## src/rtl/arb_pkg.sv

```systemverilog
// Shared definitions for the round-robin arbiter: state encoding and the
// index-width helper used to size grant indices and the rotating pointer.
package arb_pkg;

    typedef enum logic {
        ST_IDLE  = 1'b0,
        ST_GRANT = 1'b1
    } arb_state_e;

    // Width needed to index n requesters, never narrower than one bit.
    function automatic int clog2_min1(input int n);
        int w;
        w = 0;
        for (int i = 0; i < 31; i++) begin
            if ((32'sd1 <<< i) < n) begin
                w = i + 1;
            end
        end
        return (w < 1) ? 1 : w;
    endfunction

endpackage

```

## src/rtl/rr_pick.sv

```systemverilog
// Combinational round-robin winner selection: the lowest set request at or
// above the pointer wins; if none, the lowest set request overall wins.
module rr_pick
    import arb_pkg::*;
#(
    parameter int N_REQ     = 4,
    parameter int IDX_WIDTH = clog2_min1(N_REQ)
) (
    input  logic [N_REQ-1:0]     i_req,
    input  logic [IDX_WIDTH-1:0] i_ptr,
    output logic [N_REQ-1:0]     o_win_onehot,
    output logic [IDX_WIDTH-1:0] o_win_idx,
    output logic                 o_any
);

    logic [N_REQ-1:0] w_mask;
    logic [N_REQ-1:0] w_hi_req;
    logic [N_REQ-1:0] w_src;
    logic [N_REQ-1:0] w_low;
    logic             w_hi_any;

    // Priority window: positions from ptr upward are served before wrapping.
    always_comb begin
        w_mask = '0;
        for (int i = 0; i < N_REQ; i++) begin
            w_mask[i] = (i >= int'(i_ptr));
        end
    end

    assign w_hi_req = i_req & w_mask;
    assign w_hi_any = |w_hi_req;
    assign w_src    = w_hi_any ? w_hi_req : i_req;
    // Two's-complement trick isolates the lowest set bit of the chosen window.
    assign w_low    = w_src & (~w_src + {{(N_REQ-1){1'b0}}, 1'b1});

    // Binary encoding of the one-hot winner.
    always_comb begin
        o_win_idx = '0;
        for (int i = 0; i < N_REQ; i++) begin
            if (w_low[i]) begin
                o_win_idx = o_win_idx | IDX_WIDTH'(i);
            end else begin
                o_win_idx = o_win_idx;
            end
        end
    end

    assign o_win_onehot = w_low;
    assign o_any        = |i_req;

endmodule

```

## src/rtl/rr_arbiter.sv

```systemverilog
// Round-robin arbiter with a registered valid/ready grant; the pointer moves
// only on a handshake, and a handshake re-arbitrates without a bubble.
module rr_arbiter
    import arb_pkg::*;
#(
    parameter int N_REQ     = 4,
    parameter int IDX_WIDTH = clog2_min1(N_REQ)
) (
    input  logic                 clk,
    input  logic                 rst_n,
    input  logic [N_REQ-1:0]     req,
    input  logic                 gnt_ready,
    output logic                 gnt_valid,
    output logic [N_REQ-1:0]     gnt_onehot,
    output logic [IDX_WIDTH-1:0] gnt_idx
);

    arb_state_e           r_state;
    logic [IDX_WIDTH-1:0] r_ptr;
    logic [N_REQ-1:0]     r_onehot;
    logic [IDX_WIDTH-1:0] r_idx;

    arb_state_e           w_state_nxt;
    logic [IDX_WIDTH-1:0] w_ptr_nxt;
    logic [N_REQ-1:0]     w_onehot_nxt;
    logic [IDX_WIDTH-1:0] w_idx_nxt;

    logic                 w_hs;
    logic [IDX_WIDTH-1:0] w_ptr_inc;
    logic [IDX_WIDTH-1:0] w_pick_ptr;
    logic [N_REQ-1:0]     w_win_onehot;
    logic [IDX_WIDTH-1:0] w_win_idx;
    logic                 w_any;

    assign w_hs      = (r_state == ST_GRANT) & gnt_ready;
    assign w_ptr_inc = (r_idx == IDX_WIDTH'(N_REQ - 1)) ? '0 : (r_idx + IDX_WIDTH'(1));
    // On a handshake the arbitration must already see the advanced pointer.
    assign w_pick_ptr = w_hs ? w_ptr_inc : r_ptr;

    rr_pick #(
        .N_REQ     (N_REQ),
        .IDX_WIDTH (IDX_WIDTH)
    ) u_pick (
        .i_req        (req),
        .i_ptr        (w_pick_ptr),
        .o_win_onehot (w_win_onehot),
        .o_win_idx    (w_win_idx),
        .o_any        (w_any)
    );

    // Next state, pointer and grant contents.
    always_comb begin
        w_state_nxt  = r_state;
        w_ptr_nxt    = r_ptr;
        w_onehot_nxt = r_onehot;
        w_idx_nxt    = r_idx;
        case (r_state)
            ST_IDLE: begin
                if (w_any) begin
                    w_state_nxt  = ST_GRANT;
                    w_onehot_nxt = w_win_onehot;
                    w_idx_nxt    = w_win_idx;
                end else begin
                    w_state_nxt  = ST_IDLE;
                end
            end
            ST_GRANT: begin
                if (gnt_ready) begin
                    w_ptr_nxt = w_ptr_inc;
                    if (w_any) begin
                        w_state_nxt  = ST_GRANT;
                        w_onehot_nxt = w_win_onehot;
                        w_idx_nxt    = w_win_idx;
                    end else begin
                        w_state_nxt  = ST_IDLE;
                        w_onehot_nxt = '0;
                        w_idx_nxt    = '0;
                    end
                end else begin
                    w_state_nxt = ST_GRANT;
                end
            end
            default: begin
                w_state_nxt  = ST_IDLE;
                w_ptr_nxt    = '0;
                w_onehot_nxt = '0;
                w_idx_nxt    = '0;
            end
        endcase
    end

    // State, pointer and output registers.
    always_ff @(posedge clk or negedge rst_n) begin
        if (!rst_n) begin
            r_state  <= ST_IDLE;
            r_ptr    <= '0;
            r_onehot <= '0;
            r_idx    <= '0;
        end else begin
            r_state  <= w_state_nxt;
            r_ptr    <= w_ptr_nxt;
            r_onehot <= w_onehot_nxt;
            r_idx    <= w_idx_nxt;
        end
    end

    assign gnt_valid  = (r_state == ST_GRANT);
    assign gnt_onehot = r_onehot;
    assign gnt_idx    = r_idx;

endmodule

```

## config.mk

```make
export PLATFORM = asap7
export DESIGN_NAME = rr_arbiter
export DESIGN_NICKNAME = d
export VERILOG_FILES = /design/src/rtl/arb_pkg.sv /design/src/rtl/rr_pick.sv /design/src/rtl/rr_arbiter.sv
export SDC_FILE = /design/constraint.sdc
export NUM_CORES = 1
export LEC_CHECK = 0
export BUFFER_PORTS_ARGS = -buffer_cell BUFx4_ASAP7_75t_R
export CORE_MARGIN = 3
export CORE_UTILIZATION = 30
export CORNER = WC
export CTS_CLUSTER_SIZE = 12
export DETAILED_ROUTE_END_ITERATION = 6
export PLACE_DENSITY = 0.59
export SETUP_SLACK_MARGIN = 50.0
export SLEW_MARGIN = 20
export SYNTH_ARGS = -nofsm -noshare
export SYNTH_HDL_FRONTEND = slang
export SYNTH_SLANG_ARGS = --single-unit
```

## constraint.sdc

```tcl
# times in ps, capacitances in fF
create_clock -name clk -period 910 [get_ports clk]
set_input_delay 182 -clock clk [delete_from_list [all_inputs] [get_ports clk]]
set_output_delay 182 -clock clk [all_outputs]
set_load 10 [all_outputs]
```

## asap7_excerpts/config.mk

```make
# Excerpt of asap7/config.mk
# The design's config.mk overrides what is set with ?=.
export DONT_USE_CELLS          = *x1p*_ASAP7* *xp*_ASAP7*
export DONT_USE_CELLS          += SDF* ICG*
export MIN_ROUTING_LAYER       ?= M2
export MIN_CLK_ROUTING_LAYER   ?= M4
export MAX_ROUTING_LAYER       ?= M7
```

## asap7_excerpts/tech.lef

```lef
# Excerpt of asap7/lef/asap7_tech_1x_201209.lef
LAYER M1
  TYPE ROUTING ;
  DIRECTION VERTICAL ;
  PITCH 0.036 ;
  WIDTH 0.018 ;
END M1
LAYER M2
  TYPE ROUTING ;
  DIRECTION HORIZONTAL ;
  WIDTH 0.018 ;
  PITCH 0.045 0.036 ;
END M2
LAYER M3
  TYPE ROUTING ;
  DIRECTION VERTICAL ;
  PITCH 0.036 ;
  WIDTH 0.018 ;
END M3
LAYER M4
  TYPE ROUTING ;
  DIRECTION HORIZONTAL ;
  PITCH 0.048 ;
  WIDTH 0.024 ;
END M4
LAYER M5
  TYPE ROUTING ;
  DIRECTION VERTICAL ;
  PITCH 0.048 ;
  WIDTH 0.024 ;
END M5
LAYER M6
  TYPE ROUTING ;
  DIRECTION HORIZONTAL ;
  PITCH 0.064 ;
  WIDTH 0.032 ;
END M6
LAYER M7
  TYPE ROUTING ;
  DIRECTION VERTICAL ;
  PITCH 0.064 ;
  WIDTH 0.032 ;
  TYPE ROUTING ;
  DIRECTION VERTICAL ;
END M7
# Excerpt of asap7/lef/asap7sc7p5t_28_R_1x_220121a.lef
SITE asap7sc7p5t
  CLASS CORE ;
  SIZE 0.054 BY 0.270 ;
END asap7sc7p5t
```

## asap7_excerpts/setRC.tcl

```tcl
# Excerpt of asap7/setRC.tcl
# kohm/um and fF/um, for estimates until the routed wires are extracted.
set_layer_rc -layer M2 -resistance 4.62311E-02 -capacitance 1.84542E-01
set_layer_rc -layer M3 -resistance 3.63251E-02 -capacitance 1.53955E-01
set_layer_rc -layer M4 -resistance 2.03083E-02 -capacitance 1.89434E-01
set_layer_rc -layer M5 -resistance 1.93005E-02 -capacitance 1.71593E-01
set_layer_rc -layer M6 -resistance 1.18619E-02 -capacitance 1.76146E-01
set_layer_rc -layer M7 -resistance 1.25311E-02 -capacitance 1.47030E-01
set_wire_rc -signal -resistance 3.23151E-02 -capacitance 1.73323E-01
set_wire_rc -clock -resistance 5.13971E-02 -capacitance 1.44549E-01
```

## asap7_excerpts/cells.lib

```liberty
/* Parts of the Liberty data used for synthesis and timing (excerpt, values as in the source).
   Cells: for some kinds of gate, the type with the most total area after synthesis (run 1). Some
   cells of the worst setup path after synthesis (run 1) are included. Some of that path's arcs have
   their delay table, with only the index points near the path's slews and loads. Of an arc's
   conditions, only those that set its delay on the path are kept. Units and nominal conditions, the
   same in each file, are given once. Everything else is left out. */
/* asap7/lib/NLDM/asap7sc7p5t_AO_RVT_SS_nldm_211120.lib.gz */
library (asap7sc7p5t_AO_RVT_SS_nldm_211120) {
  delay_model : table_lookup;
  capacitive_load_unit (1,ff);
  leakage_power_unit : "1pW";
  time_unit : "1ps";
  voltage_unit : "1V";
  nom_temperature : 100;
  nom_voltage : 0.63;
  operating_conditions (PVT_0P63V_100C) {
    process : 1;
    temperature : 100;
    voltage : 0.63;
  }
  lu_table_template (delay_template_7x7_x1) {
    variable_1 : input_net_transition;
    variable_2 : total_output_net_capacitance;
  }
  cell (AO221x1_ASAP7_75t_R) {
    area : 0.1458;
    leakage_power () {
      value : 1552.65;
    }
    pin (Y) {
      direction : output;
      function : "(A1 * A2) + (B1 * B2) + (C)";
      timing () {
        related_pin : "B1";
        timing_sense : positive_unate;
        timing_type : combinational;
        when : "(A1 * !A2 * B2 * !C)";
        cell_fall (delay_template_7x7_x1) {
          index_1 ("5, 10, 20");
          index_2 ("1.44, 2.88");
          values ( \
            "46.9065, 55.9303", \
            "47.9806, 56.9991", \
            "50.2475, 59.2692" \
          );
        }
      }
    }
    pin (A1) {
      direction : input;
      capacitance : 0.437155;
    }
    pin (A2) {
      direction : input;
      capacitance : 0.404668;
    }
    pin (B1) {
      direction : input;
      capacitance : 0.483656;
    }
    pin (B2) {
      direction : input;
      capacitance : 0.451061;
    }
    pin (C) {
      direction : input;
      capacitance : 0.447895;
    }
  }
}
/* asap7/lib/NLDM/asap7sc7p5t_INVBUF_RVT_SS_nldm_220122.lib.gz */
library (asap7sc7p5t_INVBUF_RVT_SS_nldm_211120) {
  lu_table_template (delay_template_7x7_x1) {
    variable_1 : input_net_transition;
    variable_2 : total_output_net_capacitance;
  }
  cell (INVx1_ASAP7_75t_R) {
    area : 0.04374;
    leakage_power () {
      value : 707.158;
    }
    pin (Y) {
      direction : output;
      function : "!A";
    }
    pin (A) {
      direction : input;
      capacitance : 0.578766;
    }
  }
  cell (INVx2_ASAP7_75t_R) {
    area : 0.05832;
    pin (Y) {
      direction : output;
      function : "!A";
      timing () {
        related_pin : "A";
        timing_sense : negative_unate;
        timing_type : combinational;
        cell_fall (delay_template_7x7_x1) {
          index_1 ("20, 40");
          index_2 ("1.44, 2.88");
          values ( \
            "12.669, 16.7959", \
            "17.0873, 22.8326" \
          );
        }
      }
    }
    pin (A) {
      direction : input;
      capacitance : 1.10936;
    }
  }
}
/* asap7/lib/NLDM/asap7sc7p5t_OA_RVT_SS_nldm_211120.lib.gz */
library (asap7sc7p5t_OA_RVT_SS_nldm_211120) {
  lu_table_template (delay_template_7x7_x1) {
    variable_1 : input_net_transition;
    variable_2 : total_output_net_capacitance;
  }
  cell (OA21x2_ASAP7_75t_R) {
    area : 0.10206;
    pin (Y) {
      direction : output;
      function : "(A1 * B) + (A2 * B)";
      timing () {
        related_pin : "B";
        timing_sense : positive_unate;
        timing_type : combinational;
        when : "(A1 * !A2)";
        cell_rise (delay_template_7x7_x1) {
          index_1 ("20, 40, 80");
          index_2 ("1.44, 2.88");
          values ( \
            "35.238, 41.0318", \
            "40.1875, 45.9779", \
            "48.4416, 54.4008" \
          );
        }
      }
    }
    pin (A1) {
      direction : input;
      capacitance : 0.513005;
    }
    pin (A2) {
      direction : input;
      capacitance : 0.542924;
    }
    pin (B) {
      direction : input;
      capacitance : 0.531608;
    }
  }
}
/* asap7/lib/NLDM/asap7sc7p5t_SEQ_RVT_SS_nldm_220123.lib */
library (asap7sc7p5t_SEQ_RVT_SS_nldm_220123) {
  cell (DFFASRHQNx1_ASAP7_75t_R) {
    area : 0.37908;
    leakage_power () {
      value : 4004.39;
    }
    pin (QN) {
      direction : output;
      function : "IQN";
    }
    pin (CLK) {
      direction : input;
      capacitance : 0.433982;
    }
    pin (D) {
      direction : input;
      capacitance : 0.527811;
    }
    pin (RESETN) {
      direction : input;
      capacitance : 0.704025;
    }
    pin (SETN) {
      direction : input;
      capacitance : 1.02641;
    }
    ff (IQN,IQNN) {
      clear : "!SETN";
      clocked_on : "CLK";
      next_state : "!D";
      preset : "!RESETN";
    }
  }
}
/* asap7/lib/NLDM/asap7sc7p5t_SIMPLE_RVT_SS_nldm_211120.lib.gz */
library (asap7sc7p5t_SIMPLE_RVT_SS_nldm_211120) {
  lu_table_template (delay_template_7x7_x1) {
    variable_1 : input_net_transition;
    variable_2 : total_output_net_capacitance;
  }
  cell (AND2x2_ASAP7_75t_R) {
    area : 0.08748;
    leakage_power () {
      value : 2258.46;
    }
    pin (Y) {
      direction : output;
      function : "(A * B)";
    }
    pin (A) {
      direction : input;
      capacitance : 0.447496;
    }
    pin (B) {
      direction : input;
      capacitance : 0.490388;
    }
  }
  cell (NAND2x1_ASAP7_75t_R) {
    area : 0.08748;
    pin (Y) {
      direction : output;
      function : "(!A) + (!B)";
      timing () {
        related_pin : "A";
        timing_sense : negative_unate;
        timing_type : combinational;
        cell_rise (delay_template_7x7_x1) {
          index_1 ("20, 40");
          index_2 ("1.44, 2.88, 5.76");
          values ( \
            "25.1208, 34.5319, 53.1347", \
            "32.5429, 42.1174, 60.3528" \
          );
        }
      }
    }
    pin (A) {
      direction : input;
      capacitance : 0.924899;
    }
    pin (B) {
      direction : input;
      capacitance : 0.924444;
    }
  }
  cell (NOR2x1_ASAP7_75t_R) {
    area : 0.08748;
    leakage_power () {
      value : 1352.53;
    }
    pin (Y) {
      direction : output;
      function : "(!A * !B)";
    }
    pin (A) {
      direction : input;
      capacitance : 0.940205;
    }
    pin (B) {
      direction : input;
      capacitance : 0.955654;
    }
  }
}
```

* Use of the excerpt's cells after synthesis (run 1)
** Instances and area
- DFFASRHQNx1 :: number 9, area of all instances 3.412 um^2
- NOR2x1 :: number 7, area of all instances 0.612 um^2
- AND2x2 :: number 5, area of all instances 0.437 um^2
- AO221x1 :: number 3, area of all instances 0.437 um^2
- INVx1 :: number 10, area of all instances 0.437 um^2
- NAND2x1 :: number 3, area of all instances 0.262 um^2
- INVx2 :: number 3, area of all instances 0.175 um^2
- OA21x2 :: number 1, area of all instances 0.102 um^2
- other types (24) :: number 35, area of all instances 4.024 um^2
- total :: number 76, area of all instances 9.900 um^2

* Worst setup path after synthesis (run 1), arc by arc
OpenSTA, ideal clock, no wires.
** Launch
- Kind :: input -> register
- Input arrival :: 182.0 ps
** Arcs
- BUFx6f :: arc A -> Y, edges rise -> rise, slew at the input 0.0 ps, fanout 9, output load 5.98 fF, cell delay 22.6 ps
- INVx2 :: arc A -> Y, edges rise -> fall, slew at the input 20.4 ps, fanout 4, output load 1.87 fF, cell delay 14.0 ps
- OR3x1 :: arc B -> Y, edges fall -> fall, slew at the input 14.0 ps, fanout 3, output load 1.89 fF, cell delay 52.7 ps
- AO31x2 :: arc A2 -> Y, edges fall -> fall, slew at the input 31.9 ps, fanout 1, output load 0.48 fF, cell delay 32.0 ps
- AO221x1 :: arc B1 -> Y, edges fall -> fall, slew at the input 9.8 ps, fanout 4, output load 2.15 fF, cell delay 52.4 ps
- NAND2x1 :: arc A -> Y, edges fall -> rise, slew at the input 33.2 ps, fanout 3, output load 2.33 fF, cell delay 35.9 ps
- OA21x2 :: arc B -> Y, edges rise -> rise, slew at the input 46.6 ps, fanout 1, output load 0.53 fF, cell delay 37.9 ps
** End of the path
- Arrival :: 429.5 ps
- Required time :: 874.5 ps
- Setup slack :: 445.0 ps

==> qor.csv, run 1 <==
stage;metric;value;unit
status;status;finished clean;
floorplan;chip width;11.7;um
synth;register area share after synthesis;34.5;%
floorplan;die height;11.7;um
detailed_routing;initial DRC count;18;
timing;Fmax achieved;2.07;GHz
detailed_routing;wire per inst;1.50;um
timing;fin worst setup slack;427;ps
worst_setup_path;Setup CP Type;reg -> out;
synth;YS warnings;1;
timing;RSZ-0062 raised after global routing;false;
floorplan;CORE AREA;30.6;sq um
worst_setup_path;required time worst endpoint;728;ps
layout;Finished Layout Cells;137;
synth;Mapped Cells;76;
layout;commonest non-fill, non-tap cells in the layout;13 x BUFx4, 10 x INVx1, 9 x DFFASRHQNx1, 9 x TIEHIx1, 7 x NOR2x1;
timing;Worst-Margin Slew;157;ps
worst_setup_path;crit path launch;gnt_valid$_DFF_PN0_;
placement;# port buffers;13;
synth;mean post-synth cell area;0.130;sq um
timing;final hold vios;0;
timing;worst clock skew;3.55;ps
detailed_routing;Routed Antenna Nets;0;
synth;Cell Area, Synth;9.90;sq um
detailed_routing;number of detailed-route iterations in the first pass;2;
worst_setup_path;end of the critical path;gnt_valid;
cts;total clock sinks;9;
placement;pre-CTS setup slack;408;ps
worst_setup_path;CP max FO;8;
layout;most common cell after layout, fill and taps aside;BUFx4;
power;Comb pwr share;51.9;%
worst_setup_path;Reg2Reg Setup Slack;483;ps
global_routing;global-route wire length before repair;320;um
power;Sw Ratio;43.4;%
placement;dpl cell area;12.3;sq um
timing;final setup TNS;0;ps
layout;Layout Utilization;41.1;%
cts;Clock Latency Late Sink;56;ps
timing;Max Slew Vio Count;0;
layout;cell area after layout;12.6;sq um
power;Pwr per Cell Area;3140;nW/um^2
placement;detailed placement HPWL;181;um
floorplan;Starting Density;32.3;%
cts;CTS tree;done;
cts;Resized Gates After CTS;0;
timing;final setup vio count;0;
worst_setup_path;Reg2Reg Capture Point;gnt_onehot[0]$_DFFE_PN0P_;
timing;Final Critical Period;483;ps
floorplan;Die ar.;138;sq um
floorplan;row count;20;
power;maximum vdd ir drop;0.00149;V
layout;Area Growth Syn to Fin;27.1;%
detailed_routing;DRC errors left;0;
global_routing;all-layer global routing usage;1.85;%
synth;Netlist cell types;32;
cts;htree depth;1;
cts;CTS max path bufs;2;
global_routing;gr ovfl total;0;
cts;setup bufs post-CTS;0;
timing;Worst slew margin;50.9;%
layout;share of layout cells above drive strength 1;37.1;%
detailed_routing;Post-Route WL;205;um
worst_hold_path;worst min path class;reg -> reg;
global_routing;vias in the first global route;664;
power;Switch Pwr;17.1;uW
worst_setup_path;WP data arrival;301;ps
placement;GPL Wtd Cong;0.457;
placement;Post-Place Cells;133;
floorplan;# IOs;14;
power;power share of the sequential group;31.9;%
worst_setup_path;R2R cell count;6;
layout;Antenna diodes;0;
detailed_routing;total number of vias;729;
power;clock power share;16.3;%
power;Lkg Pwr;0.118;uW
cts;Root Buffer;BUFx2;
power;Pint;22.2;uW
global_routing;largest net degree at the start of global routing;10;
flow_run;MaxCap Viol Count;0;
worst_setup_path;R2R Path Start;gnt_valid$_DFF_PN0_;
cts;cts hold-fix bufs;0;
detailed_routing;vias per cell;5.32;
timing;period utilization;53.1;%
cts;cts bufs inserted;3;
synth;synthesis-stage register bit count;9;
worst_setup_path;crit end category;output port;
cts;Clock Pin Slew Worst Setup and Hold Paths;25;ps
layout;NumNets Final;105;
worst_setup_path;Startpoint Class;flip-flop;
==> area by class of cell <==
cell class	instances	area (sq um)
timing repair buffer	13	1.33
tap	40	1.17
sequential	9	3.41
multi-input combinational	46	5.03
fill	169	18.0
tie	9	0.394
clock buffer	4	0.292
inverter	16	0.962
==> flip-flops by register name (all words and copies together), names as in the netlist <==
signal	cells
gnt_valid	1
r_ptr	2
gnt_idx	2
gnt_onehot	4
==> critical path, cell delays in order (launching register included) <==
cell	delay, ps
DFFASRHQNx1	151
INVx8	30
BUFx4	62
==> power by group through the flow <==
stage | clock network, uW | logic [uW] | registers (uW)
after floorplan | 0 | 16.7 | 12.4
after global routing | 6.94 | 21.4 | 12.7
after detailed placement | 0 | 20.7 | 12.7
after CTS | 6.56 | 20.7 | 12.6
final | 6.42 | 20.5 | 12.6
after global placement | 0 | 20.7 | 12.8
==> logic make-up (layout without fill, tap and decap cells) <==
| family | count (synthesis) | in the layout | synth area share, % |
|---|---|---|---|
| AOI/OAI and AO/OA | 21 | 21 | 27.1 |
| xor gates and xnor gates | 1 | 1 | 1.77 |
| buffers and inverters | 20 | 33 | 14.3 |
| DFF | 9 | 9 | 34.5 |
| other | 1 | 9 | 0.442 |
| and+or+nand+nor | 24 | 24 | 21.9 |
==> layer usage <==
metal  GRT usage, %  up-vias  wire length (um)
M1                -      288                 -
M2             3.68      390                75
M3             3.51       40                97
M4             1.27       11                20
M5            0.642        0                12
M6                0        0                 0
M7                0        -                 0
==> worst min-delay path by stage <==
stage / end / depth (start not counted) / startpoint / slack [ps]
final: gnt_onehot[1]$_DFFE_PN0P_ / 1 / gnt_onehot[1]$_DFFE_PN0P_ / 84
after global routing: gnt_onehot[1]$_DFFE_PN0P_ / 1 / gnt_onehot[1]$_DFFE_PN0P_ / 85
after CTS: gnt_onehot[1]$_DFFE_PN0P_ / 1 / gnt_onehot[1]$_DFFE_PN0P_ / 84
after detailed placement: gnt_onehot[1]$_DFFE_PN0P_ / 1 / gnt_onehot[1]$_DFFE_PN0P_ / 84
after global placement: gnt_onehot[1]$_DFFE_PN0P_ / 1 / gnt_onehot[1]$_DFFE_PN0P_ / 84
after floorplan: gnt_onehot[1]$_DFFE_PN0P_ / 1 / gnt_onehot[1]$_DFFE_PN0P_ / 80
==> per-stage QoR <==
| stage | hold WS [ps] | total power, uW |
|---|---|---|
| 2_1_floorplan | 79.8 | 29.1 |
| 3_3_place_gp | 84.3 | 33.4 |
| 3_5_place_dp | 84.1 | 33.4 |
| 4_1_cts | 84.3 | 39.8 |
| 5_1_grt | 85.2 | 41.0 |
| 6_report | 83.8 | 39.5 |
==> cell usage after synthesis <==
cell / count / area share (%)
INVx1: 10 / 4.4
DFFASRHQNx1: 9 / 34
NOR2x1: 7 / 6.2
AND2x2: 5 / 4.4
AO21x1: 4 / 3.5
AO221x1: 3 / 4.4
INVx2: 3 / 1.8
NAND2x1: 3 / 2.7
OA211x2: 3 / 3.5
AND3x1: 2 / 1.8
AND4x1: 2 / 2.1
AO22x1: 2 / 2.7
BUFx6f: 2 / 2.9
OAI22x1: 2 / 2.9
OR3x1: 2 / 1.8
AND4x2: 1 / 1.2
AO21x2: 1 / 1.0
AO31x2: 1 / 2.4
AO32x1: 1 / 1.2
AOI211x1: 1 / 1.8
AOI21x1: 1 / 1.2
AOI22x1: 1 / 1.5
BUFx2: 1 / 0.74
BUFx3: 1 / 0.88
INVx4: 1 / 0.88
INVx6: 1 / 1.2
INVx8: 1 / 1.5
OA21x2: 1 / 1.0
OR2x2: 1 / 0.88
OR4x1: 1 / 1.0
TIEHIx1: 1 / 0.44
XNOR2x1: 1 / 1.8
No activity file was read; power rests on OpenSTA's default activity.
==> inputs of run 2 (changes only) <==
--- a/config.mk
+++ b/config.mk
@@ -11,7 +11,7 @@
 export CORNER = WC
 export CTS_CLUSTER_SIZE = 12
 export DETAILED_ROUTE_END_ITERATION = 6
-export PLACE_DENSITY = 0.59
+export PLACE_DENSITY = 0.61
 export SETUP_SLACK_MARGIN = 50.0
 export SLEW_MARGIN = 20
 export SYNTH_ARGS = -nofsm -noshare
==> constraint.sdc (replaced) <==
# times in ps, capacitances in fF
create_clock -name clk -period 440 [get_ports clk]
set_input_delay 88 -clock clk [delete_from_list [all_inputs] [get_ports clk]]
set_output_delay 88 -clock clk [all_outputs]
set_load 10 [all_outputs]
==> qor.csv, run 2 (synthesis results as in run 1) <==
stage;metric;value;unit;change
status;status;finished clean;;
floorplan;CORE AREA;30.6;sq um;unchanged
power;maximum vdd ir drop;0.00277;V;+86%
placement;# port buffers;13;;unchanged
floorplan;Die ar.;138;sq um;unchanged
timing;worst clock skew;3.51;ps;-0.0420 ps
layout;commonest non-fill, non-tap cells in the layout;13 x BUFx4, 10 x INVx1, 9 x DFFASRHQNx1, 9 x TIEHIx1;;
floorplan;# IOs;14;;unchanged
detailed_routing;initial DRC count;15;;-3
layout;cell area after layout;13.1;sq um;+4.2%
detailed_routing;vias per cell;5.23;;-1.7%
layout;max reg flops;4;;unchanged
timing;period utilization;86.0;%;
worst_setup_path;R2R Path Start;gnt_valid$_DFF_PN0_;;
power;Final Total Pwr;83.5;uW;+110%
detailed_routing;Routed Antenna Nets;0;;unchanged
detailed_routing;number of detailed-route iterations in the first pass;2;;unchanged
timing;final hold vios;0;;unchanged
layout;Layout Utilization;42.8;%;+1.7 points
cts;htree depth;1;;unchanged
timing;final setup TNS;0;ps;unchanged
power;clock power share;16.0;%;-0.3 points
layout;share of layout cells above drive strength 1;40.2;%;+3.1 points
cts;CTS tree;done;;
cts;total clock sinks;9;;unchanged
cts;cts bufs inserted;3;;unchanged
worst_hold_path;worst min path class;in -> async;;
placement;detailed placement HPWL;185;um;+2.2%
floorplan;die height;11.7;um;unchanged
layout;NumNets Final;110;;+4.8%
timing;final setup vio count;0;;unchanged
floorplan;chip width;11.7;um;unchanged
detailed_routing;DRC errors left;0;;unchanged
timing;Final Critical Period;378;ps;
layout;most common cell after layout, fill and taps aside;BUFx4;;
global_routing;gr ovfl total;0;;unchanged
power;Switch Pwr;35.8;uW;+110%
cts;CTS max path bufs;2;;unchanged
worst_setup_path;WP data arrival;406;ps;+104 ps
global_routing;global-route wire length before repair;340;um;+6.3%
placement;GPL Wtd Cong;0.449;;-1.7%
worst_setup_path;Crit-path slowest cell;DFFASRHQNx1;;
worst_setup_path;required time worst endpoint;468;ps;-260 ps
placement;dpl cell area;12.4;sq um;+0.83%
cts;Root Buffer;BUFx2;;
worst_setup_path;CP Cell Sequence;BUFx6f -> OR3x1 -> AO31x2 -> AO221x1 -> NAND2x1 -> OA21x2;;
power;power share of the sequential group;29.5;%;-2.4 points
timing;Hold Slack;31.2;ps;-52.6 ps
timing;Fmax achieved;2.64;GHz;
floorplan;row count;20;;unchanged
timing;Worst-Margin Slew;74.3;ps;-82.7 ps
flow_run;MaxCap Viol Count;0;;unchanged
cts;Clock Pin Slew Worst Setup and Hold Paths;26;ps;about the same
worst_setup_path;Startpoint Class;flip-flop;;
power;Lkg Pwr;0.133;uW;+13%
worst_setup_path;crit end category;flip-flop;;
worst_setup_path;crit path launch;gnt_valid$_DFF_PN0_;;
detailed_routing;Post-Route WL;214;um;+4.4%
timing;Worst slew margin;76.8;%;+26 points
floorplan;Starting Density;32.3;%;unchanged
global_routing;vias in the first global route;698;;+5.1%
worst_setup_path;Largest stage delay, worst path;94;ps;-57 ps
worst_setup_path;Setup CP Type;reg -> reg;;
power;Pwr per Cell Area;6370;nW/um^2;+100%
worst_setup_path;CP max FO;7;;-1
layout;Area Growth Syn to Fin;32.4;%;
global_routing;largest net degree at the start of global routing;10;;unchanged
power;Pint;47.6;uW;+110%
cts;Clock Latency Late Sink;57;ps;about the same
detailed_routing;total number of vias;743;;+1.9%
power;Comb pwr share;54.5;%;+2.6 points
detailed_routing;wire per inst;1.51;um;+0.71%
timing;Max Slew Vio Count;0;;unchanged
layout;Antenna diodes;0;;unchanged
global_routing;all-layer global routing usage;1.97;%;+0.12 points
timing;RSZ-0062 raised after global routing;false;;
power;Sw Ratio;42.9;%;-0.56 points
==> run 2: repair_timing <==
| item | CTS | global route |
|---|---|---|
| hold buffers | 0 | 0 |
| setup buffers | 4 | 0 |
| endpoints found under the setup margin | 3 | 0 |
| resized for setup | 2 | 0 |
==> run 2: metal layers <==
layer  global-route usage, %  up-vias  routed length [um]  share of wire [%]
M7                         0        -                   0                  0
M1                         -      298                   -                  -
M6                         0        0                   0                  0
M5                     0.554        0                  10                4.7
M4                      1.50       10                  28                 13
M3                      3.47       45                  91                 43
M2                      4.21      390                  84                 39
==> run 2: area by class of cell <==
class                           instances  area, sq um
Tie cell                                9        0.394
Fill cell                             179         17.5
Timing Repair Buffer                   18         1.84
Sequential cell                         9         3.41
Inverter                               16        0.977
Multi-Input combinational cell         46         5.03
Tap cell                               40         1.17
Clock buffer                            4        0.292
==> run 2: final timing paths <==
| kind | to | slack [ps] | cells past startpoint |
|---|---|---|---|
| worst min register to register | gnt_onehot[1]$_DFFE_PN0P_ | 82 | 1 |
| min in group clk | gnt_onehot[1]$_DFFE_PN0P_ | 82 | 1 |
| worst max-delay path | gnt_onehot[0]$_DFFE_PN0P_ | 62 | 6 |
| worst max register to register | gnt_onehot[0]$_DFFE_PN0P_ | 62 | 6 |
| worst min-delay path | gnt_onehot[0]$_DFFE_PN0P_ | 31 | 1 |
| max in group asynchronous | gnt_onehot[1]$_DFFE_PN0P_ | 393 | 1 |
==> run 2: metrics by stage <==
step,std cells,setup slack [ps]
finish,142,61.8
global route,142,52.1
CTS,142,58.5
detailed placement,134,38.0
global placement,134,40.9
floorplan,84,30.2
==> run 2: critical path: cells and delay by family (launching register included) <==
family          cells  cell delay (ps)
buf+inv             1               41
compound gates      3              121
simple gates        2               92
flops               1               94
==> run 2: power groups by stage <==
stage	logic (uW)	registers, uW	clock network, uW
after floorplan	34.5	25.7	0
after global routing	47.7	24.9	14.7
after global placement	42.9	26.2	0
final	45.5	24.7	13.4
after CTS	46.1	24.7	13.9
after detailed placement	42.9	26.3	0
==> inputs of run 3 (changes only) <==
--- a/config.mk
+++ b/config.mk
@@ -5,7 +5,7 @@
 export SDC_FILE = /design/constraint.sdc
 export NUM_CORES = 1
 export LEC_CHECK = 0
-export BUFFER_PORTS_ARGS = -buffer_cell BUFx4_ASAP7_75t_R
+export BUFFER_PORTS_ARGS = -buffer_cell BUFx2_ASAP7_75t_R
 export CORE_MARGIN = 3
 export CORE_UTILIZATION = 30
 export CORNER = WC
==> qor.csv, run 3 (synthesis results as in run 1) <==
stage;metric;value;unit;change
status;status;finished clean;;
detailed_routing;wire per inst;1.55;um;+2.8%
layout;cell area after layout;12.7;sq um;-2.9%
placement;dpl cell area;12.0;sq um;-3.1%
timing;Worst-Margin Slew;83.2;ps;+8.85 ps
placement;GPL Wtd Cong;0.462;;+2.9%
detailed_routing;wl on M2;78;um;-7.1%
floorplan;Starting Density;32.3;%;unchanged
cts;Root Buffer;BUFx2;;
timing;worst clock skew;3.31;ps;-0.199 ps
cts;Clock Pin Slew Worst Setup and Hold Paths;26;ps;about the same
timing;Max Slew Vio Count;0;;unchanged
timing;Fmax achieved;2.66;GHz;+0.69%
layout;Antenna diodes;0;;unchanged
detailed_routing;M4 WL;27;um;-3.6%
detailed_routing;total number of vias;760;;+2.3%
flow_run;MaxCap Viol Count;0;;unchanged
floorplan;CORE AREA;30.6;sq um;unchanged
worst_setup_path;crit end category;flip-flop;;
layout;max reg flops;4;;unchanged
floorplan;Die ar.;138;sq um;unchanged
power;Pwr per Cell Area;6400;nW/um^2;+0.51%
timing;period utilization;85.4;%;-0.59 points
floorplan;# IOs;14;;unchanged
worst_setup_path;required time worst endpoint;467;ps;about the same
global_routing;largest net degree at the start of global routing;10;;unchanged
cts;Clock Latency Late Sink;56;ps;about the same
timing;Final Critical Period;376;ps;-2.59 ps
global_routing;vias in the first global route;701;;+0.43%
floorplan;die height;11.7;um;unchanged
layout;share of layout cells above drive strength 1;40.2;%;unchanged
cts;cts bufs inserted;3;;unchanged
cts;CTS max path bufs;2;;unchanged
cts;total clock sinks;9;;unchanged
worst_setup_path;Startpoint Class;flip-flop;;
layout;Area Growth Syn to Fin;28.6;%;
layout;commonest non-fill, non-tap cells in the layout;20 x BUFx2, 10 x INVx1, 9 x DFFASRHQNx1, 9 x TIEHIx1, 7 x NOR2x1;;
global_routing;gr ovfl total;0;;unchanged
detailed_routing;DRC errors left;0;;unchanged
timing;final setup TNS;0;ps;unchanged
floorplan;row count;20;;unchanged
detailed_routing;Routed Antenna Nets;0;;unchanged
timing;RSZ-0062 raised after global routing;false;;
detailed_routing;M3 WL;104;um;+14%
detailed_routing;Post-Route WL;220;um;+2.8%
layout;NumNets Final;110;;unchanged
layout;most common cell after layout, fill and taps aside;BUFx2;;
detailed_routing;initial DRC count;13;;-2
detailed_routing;vias per cell;5.35;;+2.3%
timing;Hold Slack;28.7;ps;-2.43 ps
timing;final hold vios;0;;unchanged
global_routing;all-layer global routing usage;2.00;%;+0.025 points
worst_setup_path;CP max FO;7;;unchanged
timing;Worst slew margin;74.0;%;-2.8 points
placement;# port buffers;13;;unchanged
worst_hold_path;worst min path class;in -> async;;
timing;final setup vio count;0;;unchanged
worst_setup_path;Setup CP Type;reg -> reg;;
cts;htree depth;1;;unchanged
cts;CTS tree;done;;
global_routing;global-route wire length before repair;341;um;+0.29%
floorplan;chip width;11.7;um;unchanged
placement;detailed placement HPWL;188;um;+1.2%
power;Lkg Pwr;0.121;uW;-8.6%
power;maximum vdd ir drop;0.00260;V;-6.1%
detailed_routing;number of detailed-route iterations in the first pass;4;;+2
worst_setup_path;WP data arrival;403;ps;-3 ps
cts;cts hold-fix bufs;0;;unchanged
[run 3: changes by cell type in the layout (fill, tap and decap cells not counted)]
cell and delta:
BUFx2 +13, BUFx4 -13
[run 3: path summary, 6_finish.rpt]
kind | startpoint | end | slack (ps) | depth (start not counted)
max | gnt_valid$_DFF_PN0_ | gnt_onehot[0]$_DFFE_PN0P_ | 64 | 6
min | rst_n | gnt_onehot[3]$_DFFE_PN0P_ | 29 | 1
max reg2reg | gnt_valid$_DFF_PN0_ | gnt_onehot[0]$_DFFE_PN0P_ | 64 | 6
min reg2reg | gnt_onehot[1]$_DFFE_PN0P_ | gnt_onehot[1]$_DFFE_PN0P_ | 82 | 1
max in group asynchronous | rst_n | r_ptr[1]$_DFFE_PN0P_ | 391 | 1
min in group clk | gnt_onehot[1]$_DFFE_PN0P_ | gnt_onehot[1]$_DFFE_PN0P_ | 82 | 1
[run 3: metal layers]
| layer | up-vias | share of wire [%] | global-route usage, % |
|---|---|---|---|
| M7 | - | 0 | 0 |
| M2 | 417 | 35 | 3.93 |
| M1 | 298 | - | - |
| M4 | 10 | 12 | 1.74 |
| M5 | 0 | 4.5 | 0.671 |
| M6 | 0 | 0 | 0 |
| M3 | 35 | 47 | 3.55 |
[run 3: worst max-delay path, cell delays in order (launching register included)]
cell	delay (ps)
DFFASRHQNx1	93
BUFx6f	41
OR3x1	56
AO31x2	33
AO221x1	49
NAND2x1	33
OA21x2	39
[run 3: timing repair]
item	CTS	global route
setup buffers	2	2
pin swaps	1	1
endpoints found under the setup margin	3	1
gates resized for setup	2	0
[run 3: where the power goes]
| group | leakage (uW) | switching, uW | internal [uW] |
|---|---|---|---|
| clock | 0.00377 | 6.17 | 7.13 |
| sequential | 0.0218 | 3.16 | 21.6 |
| combinational | 0.0957 | 26.6 | 16.7 |
| total | 0.121 | 36.0 | 45.4 |
[run 3: area by class of cell]
| type | instances | area [sq um] |
|---|---|---|
| Timing Repair Buffer | 18 | 1.46 |
| Multi-Input combinational cell | 46 | 5.03 |
| Inverter | 16 | 0.977 |
| Clock buffer | 4 | 0.292 |
| Tap cell | 40 | 1.17 |
| Fill cell | 163 | 17.9 |
| Sequential cell | 9 | 3.41 |
| Tie cell | 9 | 0.394 |
[run 3: metrics by stage]
step | utilization [%] | std cells | setup slack [ps] | total power, uW
finish | 41.6 | 142 | 64.4 | 81.5
global route | 41.6 | 142 | 55.8 | 85.0
CTS | 41.1 | 140 | 50.1 | 82.1
detailed placement | 39.2 | 134 | 30.1 | 67.2
global placement | 39.2 | 134 | 36.6 | 66.9
floorplan | - | 84 | 30.2 | 60.2
